==> config.mk <==
export PLATFORM = asap7
export DESIGN_NAME = lock_sequencer
export DESIGN_NICKNAME = d
export VERILOG_FILES = /design/src/rtl/lock_pkg.sv /design/src/rtl/code_buffer.sv /design/src/rtl/lock_sequencer.sv
export SDC_FILE = /design/constraint.sdc
export NUM_CORES = 1
export LEC_CHECK = 0
export ABC_AREA = 0
export BUFFER_PORTS_ARGS = -buffer_cell BUFx2_ASAP7_75t_R
export CAP_MARGIN = 10
export CORE_UTILIZATION = 35
export CORNER = TC
export CTS_CLUSTER_DIAMETER = 10
export DETAILED_ROUTE_END_ITERATION = 8
export GPL_ROUTABILITY_DRIVEN = 0
export PLACE_DENSITY = 0.54
export SYNTH_ARGS = -nofsm -noshare
export SYNTH_HDL_FRONTEND = slang
export SYNTH_SLANG_ARGS = --single-unit
==> constraint.sdc <==
# times in ps, capacitances in fF
create_clock -name hwclk -period 780 [get_ports hwclk]
set_clock_uncertainty 20 [all_clocks]
set_input_delay 78 -clock hwclk [delete_from_list [all_inputs] [get_ports hwclk]]
set_output_delay 78 -clock hwclk [all_outputs]
set_load 10 [all_outputs]
==> src/rtl/lock_pkg.sv <==
// Shared key map and state encoding for the keypad lock sequencer.
package lock_pkg;

  localparam logic [3:0] KEY_CLEAR = 4'd7;
  localparam logic [3:0] KEY_PROG  = 4'd8;
  localparam logic [3:0] KEY_ENTER = 4'd9;
  localparam logic [3:0] DIGIT_MAX = 4'd6;

  localparam logic [2:0] ST_IDLE      = 3'd0;
  localparam logic [2:0] ST_ENTRY     = 3'd1;
  localparam logic [2:0] ST_PROG_OLD  = 3'd2;
  localparam logic [2:0] ST_PROG_NEW  = 3'd3;
  localparam logic [2:0] ST_PROG_CONF = 3'd4;
  localparam logic [2:0] ST_LOCKOUT   = 3'd5;

  typedef enum logic [2:0] {
    IDLE      = ST_IDLE,
    ENTRY     = ST_ENTRY,
    PROG_OLD  = ST_PROG_OLD,
    PROG_NEW  = ST_PROG_NEW,
    PROG_CONF = ST_PROG_CONF,
    LOCKOUT   = ST_LOCKOUT
  } state_t;

endpackage

==> src/rtl/code_buffer.sv <==
// Digit collector: indexed digit register, saturating count, overlong flag,
// and a length-plus-digits equality compare against a reference code.
module code_buffer
  import lock_pkg::*;
#(
  parameter int unsigned MAX_LEN = 5,
  localparam int unsigned LW = $clog2(MAX_LEN + 1),
  localparam int unsigned IW = (MAX_LEN > 1) ? $clog2(MAX_LEN) : 1
) (
  input  logic                     clk,
  input  logic                     rst,
  input  logic                     clear,
  input  logic                     push,
  input  logic [3:0]               digit,
  input  logic                     load,
  input  logic [MAX_LEN-1:0][3:0]  load_code,
  input  logic [LW-1:0]            load_len,
  input  logic [MAX_LEN-1:0][3:0]  ref_code,
  input  logic [LW-1:0]            ref_len,
  output logic [MAX_LEN-1:0][3:0]  code,
  output logic [LW-1:0]            count,
  output logic                     overlong,
  output logic                     equal_c
);

  always_ff @(posedge clk or posedge rst) begin
    if (rst) begin
      code     <= '0;
      count    <= '0;
      overlong <= 1'b0;
    end else if (load) begin
      code     <= load_code;
      count    <= load_len;
      overlong <= 1'b0;
    end else if (clear) begin
      count    <= '0;
      overlong <= 1'b0;
    end else if (push) begin
      if (count == LW'(MAX_LEN)) begin
        overlong <= 1'b1;
      end else begin
        code[IW'(count)] <= digit;
        count            <= count + LW'(1);
      end
    end
  end

  // Digits above the count are stale and excluded from the compare.
  always_comb begin
    equal_c = (count == ref_len) && !overlong;
    for (int i = 0; i < int'(MAX_LEN); i++) begin
      if ((LW'(i) < count) && (code[IW'(i)] != ref_code[IW'(i)])) begin
        equal_c = 1'b0;
      end
    end
  end

endmodule

==> src/rtl/lock_sequencer.sv <==
// Keypad lock controller: unlock/reprogram sequences, stored passcode,
// failed-attempt counting and timed lockout.
module lock_sequencer
  import lock_pkg::*;
#(
  parameter int unsigned         MAX_LEN      = 5,
  parameter int unsigned         MIN_LEN      = 3,
  parameter logic [4*MAX_LEN-1:0] DEFAULT_CODE = 20'h12345,
  parameter int unsigned         DEFAULT_LEN  = 5,
  parameter int unsigned         MAX_FAILS    = 3,
  parameter logic [23:0]         LOCKOUT_CYC  = 24'd12_000_000
) (
  input  logic       hwclk,
  input  logic       rst,
  input  logic       key_valid,
  input  logic [3:0] key_code,
  output logic       unlocked,
  output logic       err_pulse,
  output logic       prog_ok,
  output logic       lockout,
  output logic       busy
);

  localparam int unsigned LW = $clog2(MAX_LEN + 1);
  localparam int unsigned IW = (MAX_LEN > 1) ? $clog2(MAX_LEN) : 1;
  localparam int unsigned FW = $clog2(MAX_FAILS + 1);

  typedef logic [MAX_LEN-1:0][3:0] code_t;

  // DEFAULT_CODE is written in key order: its leading hex digit is the first key.
  function automatic code_t key_order(input code_t c);
    code_t r = '0;
    for (int i = 0; i < int'(DEFAULT_LEN); i++) begin
      r[IW'(i)] = c[IW'(int'(DEFAULT_LEN) - 1 - i)];
    end
    return r;
  endfunction

  localparam code_t RESET_CODE = key_order(DEFAULT_CODE);

  state_t          state, state_nx;
  logic [FW-1:0]   fail_cnt, fails_nx;
  logic [23:0]     timer;
  code_t           stored_code;
  logic [LW-1:0]   stored_len;

  code_t           entry_code, cand_code;
  logic [LW-1:0]   entry_count, cand_count;
  logic            entry_overlong, cand_overlong;
  logic            entry_eq, cand_eq;

  logic is_digit, is_clear, is_prog, is_enter, len_ok;
  logic entry_clear, entry_push, cand_load;
  logic match_ev, fail_ev, reject_ev, prog_ev;

  code_buffer #(.MAX_LEN(MAX_LEN)) u_entry (
    .clk      (hwclk),
    .rst      (rst),
    .clear    (entry_clear),
    .push     (entry_push),
    .digit    (key_code),
    .load     (1'b0),
    .load_code('0),
    .load_len ('0),
    .ref_code (stored_code),
    .ref_len  (stored_len),
    .code     (entry_code),
    .count    (entry_count),
    .overlong (entry_overlong),
    .equal_c  (entry_eq)
  );

  // Candidate new code, compared against the live confirm entry.
  code_buffer #(.MAX_LEN(MAX_LEN)) u_cand (
    .clk      (hwclk),
    .rst      (rst),
    .clear    (1'b0),
    .push     (1'b0),
    .digit    (4'd0),
    .load     (cand_load),
    .load_code(entry_code),
    .load_len (entry_count),
    .ref_code (entry_code),
    .ref_len  (entry_count),
    .code     (cand_code),
    .count    (cand_count),
    .overlong (cand_overlong),
    .equal_c  (cand_eq)
  );

  assign is_digit = key_valid && (key_code <= DIGIT_MAX);
  assign is_clear = key_valid && (key_code == KEY_CLEAR);
  assign is_prog  = key_valid && (key_code == KEY_PROG);
  assign is_enter = key_valid && (key_code == KEY_ENTER);
  assign len_ok   = !entry_overlong && (entry_count >= LW'(MIN_LEN))
                    && (entry_count <= LW'(MAX_LEN));

  // Next-state and event decode for the current key.
  always_comb begin
    state_nx    = state;
    fails_nx    = fail_cnt + FW'(1);
    entry_clear = 1'b0;
    entry_push  = 1'b0;
    cand_load   = 1'b0;
    match_ev    = 1'b0;
    fail_ev     = 1'b0;
    reject_ev   = 1'b0;
    prog_ev     = 1'b0;
    case (state)
      IDLE: begin
        if (is_enter) begin
          state_nx    = ENTRY;
          entry_clear = 1'b1;
        end else if (is_prog) begin
          state_nx    = PROG_OLD;
          entry_clear = 1'b1;
        end
      end
      ENTRY, PROG_OLD, PROG_NEW, PROG_CONF: begin
        if (is_digit) begin
          entry_push = 1'b1;
        end else if (is_clear) begin
          state_nx = IDLE;
        end else if (is_enter || is_prog) begin
          state_nx = IDLE;
          case (state)
            ENTRY: begin
              if (is_enter && entry_eq) match_ev = 1'b1;
              else                      fail_ev  = 1'b1;
            end
            PROG_OLD: begin
              if (is_prog && entry_eq) begin
                state_nx    = PROG_NEW;
                entry_clear = 1'b1;
              end else begin
                fail_ev = 1'b1;
              end
            end
            PROG_NEW: begin
              if (is_prog && len_ok) begin
                state_nx    = PROG_CONF;
                cand_load   = 1'b1;
                entry_clear = 1'b1;
              end else begin
                reject_ev = 1'b1;
              end
            end
            default: begin
              if (is_prog && cand_eq && !entry_overlong && !cand_overlong) prog_ev = 1'b1;
              else reject_ev = 1'b1;
            end
          endcase
          if (fail_ev && (fails_nx >= FW'(MAX_FAILS))) state_nx = LOCKOUT;
        end
      end
      LOCKOUT: begin
        if (timer == LOCKOUT_CYC - 24'd1) state_nx = IDLE;
      end
      default: state_nx = IDLE;
    endcase
  end

  always_ff @(posedge hwclk or posedge rst) begin
    if (rst) begin
      state       <= IDLE;
      unlocked    <= 1'b0;
      err_pulse   <= 1'b0;
      prog_ok     <= 1'b0;
      lockout     <= 1'b0;
      busy        <= 1'b0;
      fail_cnt    <= '0;
      timer       <= '0;
      stored_code <= RESET_CODE;
      stored_len  <= LW'(DEFAULT_LEN);
    end else begin
      state     <= state_nx;
      err_pulse <= fail_ev || reject_ev;
      prog_ok   <= prog_ev;
      lockout   <= (state_nx == LOCKOUT);
      busy      <= (state_nx != IDLE);
      if (match_ev) begin
        unlocked <= ~unlocked;
        fail_cnt <= '0;
      end
      if (fail_ev) fail_cnt <= fails_nx;
      if (prog_ev) begin
        stored_code <= cand_code;
        stored_len  <= cand_count;
        fail_cnt    <= '0;
      end
      if (state == LOCKOUT) begin
        if (timer == LOCKOUT_CYC - 24'd1) begin
          timer    <= '0;
          fail_cnt <= '0;
        end else begin
          timer <= timer + 24'd1;
        end
      end
    end
  end

endmodule

# Word-level counts from Yosys, hierarchy flattened
# Cells that the tools add are included.
# Widths: inputs -> output; s select.
# op_classes
addsub	3
magnitude_cmp	14
eq_ne	22
n_mux	80
bitwise_logic	3
n_reduce_logical	35
# ops
cell	n
$mux 1	53
$mux 3	11
$ne 4x4->1	8
$add 24x1->24 const B	1
$eq 24x24->1 const B	1
$mux 24	1
$logic_and 1x1->1	22
$bwmux 20	1
$demux 4 s3	1
$eq 3x3->1 const B	4
$lt 1x3->1 const A	4
$lt 2x3->1 const A	4
$mux 2	6
$pmux 3 s3	1
$eq 4x4->1 const B	2
$pmux 1 s2	4
$eq 3x2->1 const B	2
$eq 3x3->1	2
$pmux 3 s2	1
$eq 4x3->1 const B	1
$le 4x3->1 const B	1
$lt 3x4->1 const B	1
$mux 4	1
$reduce_and 2->1	2
18 further kinds	22
# totals
ff_bits	96
elab_cells	182

# Depth between registers and ports, before layout
# logic_depth
word_depth	21
mapped_depth	11
ltp_nobuf	9

# Modules after synthesis
# Synthesis repeated with hierarchy kept, for this count alone.
# unflattened
cells_unflattened	698
area_unflattened_um2	98.546
# modules_own_cells
mod	instances	cells_per_inst	area_each_um2
lock_sequencer	1	299	43.857
code_buffer at u_entry	1	197	27.498
code_buffer at u_cand	1	202	27.192

# Least setup slack after synthesis
# OpenSTA, ideal clock, no wires.
# synth_timing
kind	register -> register
from	register timer[0]
to	register timer[23]
setup_time_ps	20.3
arrival_ps	373.2
required_time_ps	739.7
setup_slack_ps	366.4
stages_incl_launch_ff	9
path_buffers	1
cell_sequence	DFFASRHQNx1 -> OR5x1 -> OR4x1 -> BUFx3 -> OR4x2 -> OR4x1 -> OR4x1 -> XNOR2x1 -> NOR2x2
# synth_via
elab_chain_len	2
word_cells_on_any_way	3
# synth_rtl
element	line	rtl
from (decl)	lock_sequencer.sv:43	logic [23:0] timer;
from (signal assigned)	lock_sequencer.sv:196	timer <= timer + 24'd1;
$add 24x1->24 or $eq 24x24->1 (tied branches)	lock_sequencer.sv:196, lock_sequencer.sv:192	
$mux 24 (*)	lock_sequencer.sv:192	if (timer == LOCKOUT_CYC - 24'd1) begin
# Mark *: on every way between the ends. The rest lies on a longest branch, timed or not.
# A chain may end at the register's enable or synchronous reset.

# Final worst setup path
# layout_timing
from	register u_entry.code[8] in the netlist's numbering
to	register stored_len[0]
# layout_via
elab_chain_len	12
# layout_rtl
element	line	rtl
from (decl)	code_buffer.sv:20	output logic [MAX_LEN-1:0][3:0] code,
from (signal assigned)	code_buffer.sv:32	code <= load_code;
from (signal, indexed assignment)	code_buffer.sv:42	code[IW'(count)] <= digit;
$ne 4x4->1	code_buffer.sv:52	if ((LW'(i) < count) && (code[IW'(i)] != ref_code[IW'(i)])) begin
$logic_and 1x1->1	code_buffer.sv:52	
$mux 1 (2 in a row)	code_buffer.sv:52	
$logic_and 1x1->1 (2 in a row)	lock_sequencer.sv:149	if (is_prog && cand_eq && !entry_overlong && !cand_overlong) prog_ev = 1'b1;
$mux 1	lock_sequencer.sv:149	
$mux 1	lock_sequencer.sv:126	case (state)
$mux 1	lock_sequencer.sv:124	end else if (is_enter || is_prog) begin
$mux 1	lock_sequencer.sv:122	end else if (is_clear) begin
$mux 1	lock_sequencer.sv:120	if (is_digit) begin
$mux 1	lock_sequencer.sv:109	case (state)
to (signal assigned)	lock_sequencer.sv:174	stored_len <= LW'(DEFAULT_LEN);
to (signal assigned)	lock_sequencer.sv:188	stored_len <= cand_count;
to (decl)	lock_sequencer.sv:45	logic [LW-1:0] stored_len;
# No other way between the ends.

==> run summary <==
status = complete, no violations
design area = 81.1 µm²
unrepaired setup endpoints after global routing = false
initial core utilization = 35.5%
post-synth top area share = 47.9%
flop2flop setup slack = 281 ps
setup TNS = 0 ps
H-tree levels = 3
CP Capture Type = flop
final worst path period need = 499 ps
CTS Sinks = 92
CTS max path bufs = 2
largest net degree at the start of global routing = 51
maximum VDD drop = 871 µV
Die Ht = 16.4 µm
Top FF cell, synth = DFFASRHQNx1
Buf+Inv Stages, Crit Path = 2
syn_area_per_cell = 0.159 µm²
CP Max Fanout = 22
post-synthesis sequential area ratio = 47.9%
Die W = 16.4 µm
max-slew violations = 0
worst r2r path cells = 10
vias post-DR = 4426
Power, Total = 211 µW
ys async rst share = 100%
Crit. path cell count = 10
Reg-to-Reg Start = u_entry.code[8]$_DFFE_PP0P_
share of cells above drive strength 1 = 29.3%
number of global-route vias before repair = 4046
port buffer count = 11
Area contributors post-synth = DFFASRHQNx1 (48%), XOR2x2 (6.6%), XNOR2x2 (5.7%)
startpoint types = flop
mapped cell area = 72.9 µm²
Synth Warn # = 1
antenna violation net count after detailed routing = 0
area leader, netlist = DFFASRHQNx1
total wire length = 1310 µm
Top delay family on crit path = simple AND/OR/NAND/NOR gates
clock latency at the later pin of the worst-skew pair = 66 ps
fin nets = 558
slowest CP cell = INVx1
worst slew pin tran = 270 ps
utilization after layout = 39.4%
Yosys reg bits = 92
max_slew headroom = 15.7%
Post CTS Setup Buffer Count = 0
IO Pins = 12
Fin. Hold Viols = 0
site row count = 53
clk slew on worst S/H paths = 29 ps
Pleak = 0.0628 µW
Fmax = 2.00 GHz
final setup vio count = 0
HP Class = input pin to asynchronous set/reset pin
placed inst area = 79.3 µm²
WL M2 = 586 µm
Synth Instances = 459
FF-to-FF End = stored_len[0]$_DFFE_PP1P_
Worst Path Class, Setup = flop to flop
DR iter-0 viols = 132
CTS resizes = 0
GRT Overall Usage = 6.18%
wire length of the first global-routing pass = 2110 µm
CTS buffer count = 9
First-pass DRT Iterations = 3
Hold Buf Count CTS = 0
Worst EP required = 818 ps
M3 routed WL = 643 µm
source of the critical timing path = u_entry.code[8]$_DFFE_PP0P_
clock root buffer = BUFx4
critical path, cell by cell = XNOR2x2 -> AND4x1 -> AND5x1 -> AO32x1 -> NAND2x1 -> OR4x1 -> BUFx3 -> INVx1 -> AND2x2 -> AOI21x1
DR WL M4 = 53 µm
diode count = 0
Netlist cell types = 34
synth cell count leaders = DFFASRHQNx1 (92), AND2x2 (35), AOI21x1 (35)
routed vias/inst = 6.69
GRT overflow = 0
Power per Cell Area = 2610 nW/µm²
Die ar. = 270 µm²
area delta synth->final = 11.2%
crit path capture = stored_len[0]$_DFFE_PP1P_
Data arrival, critical path = 537 ps
most numerous cell in the Yosys netlist = DFFASRHQNx1
Core ar. = 206 µm²
Max Cap Violations = 0
WL/cell = 1.98 µm
CP max stage delay = 83 ps
DRC viols = 0
Detailed Place HPWL = 929 µm
CTS tree = done
fin crit share = 64.0%
## how the worst min path moves through the flow
stage / end / slack [ps] / depth (start not counted)
floorplan: u_entry.overlong$_DFFE_PP0P_ / 39 / 1
global placement: stored_code[2]$_DFFE_PP0P_ / 41 / 1
detailed placement: stored_code[15]$_DFFE_PP0P_ / 41 / 1
CTS: u_entry.code[11]$_DFFE_PP0P_ / 15 / 2
global route: u_cand.code[10]$_DFFE_PP0P_ / 11 / 2
finish: u_entry.code[11]$_DFFE_PP0P_ / 13 / 2
## stage by stage
stage	setup slack, ps	hold WS (ps)	std cells
floorplan	322	39.3	550
global placement	284	41.0	646
detailed placement	282	41.4	646
CTS	284	14.8	662
global route	262	11.3	662
finish	281	12.8	662
## per-layer routing
metal,vias to the layer above,GRT usage [%],share of wire [%]
M1,1648,-,-
M2,2605,15.6,45
M3,155,11.7,49
M4,18,1.14,4.0
M5,0,1.88,2.1
M6,0,0,0
M7,-,0,0
## cell families (layout without fill, tap and decap cells)
family / count (synthesis) / in the layout / synth area share, %
AOI/OAI and AO/OA: 96 / 96 / 15.2
DFF: 92 / 92 / 47.9
and+or+nand+nor: 157 / 157 / 20.0
other: 1 / 92 / 0.0600
buffers and inverters: 56 / 62 / 4.30
xor gates and xnor gates: 57 / 57 / 12.6
## cell usage in the layout, fill, tap and decap left out, types with 13 or more instances in the layout
cell / count
OR4x1: 16
OR3x1: 17
XOR2x2: 30
BUFx2: 13
INVx1: 32
AOI21x1: 35
NAND2x1: 29
XNOR2x2: 26
OA21x2: 24
DFFASRHQNx1: 92
AO21x1: 13
AND2x2: 35
AND3x1: 24
TIEHIx1: 92
## cell type report
cell class	count	area (µm²)
fill	1007	124
sequential	92	34.9
multi-input combinational	310	34.8
tie	92	4.02
tap	106	3.09
clock buffer	14	1.62
inverter	33	1.47
timing repair buffer	13	0.977
clock inverter	2	0.190
## report_power, final
group          internal (µW)  switching (µW)
Sequential               102            3.49
Combinational           7.79            12.2
Clock                   38.6            46.9
Total                    149            62.6
## flip-flops by register name (all words and copies together), names as in the netlist
| name | cells |
|---|---|
| timer | 24 |
| stored_code | 16 |
| u_cand.code | 16 |
| u_entry.code | 16 |
| state | 3 |
| stored_len | 3 |
| u_cand.count | 3 |
| u_entry.count | 3 |
| fail_cnt | 2 |
| busy | 1 |
| err_pulse | 1 |
| lockout | 1 |
| prog_ok | 1 |
| u_entry.overlong | 1 |
| unlocked | 1 |
No activity file was read; power rests on OpenSTA's default activity.
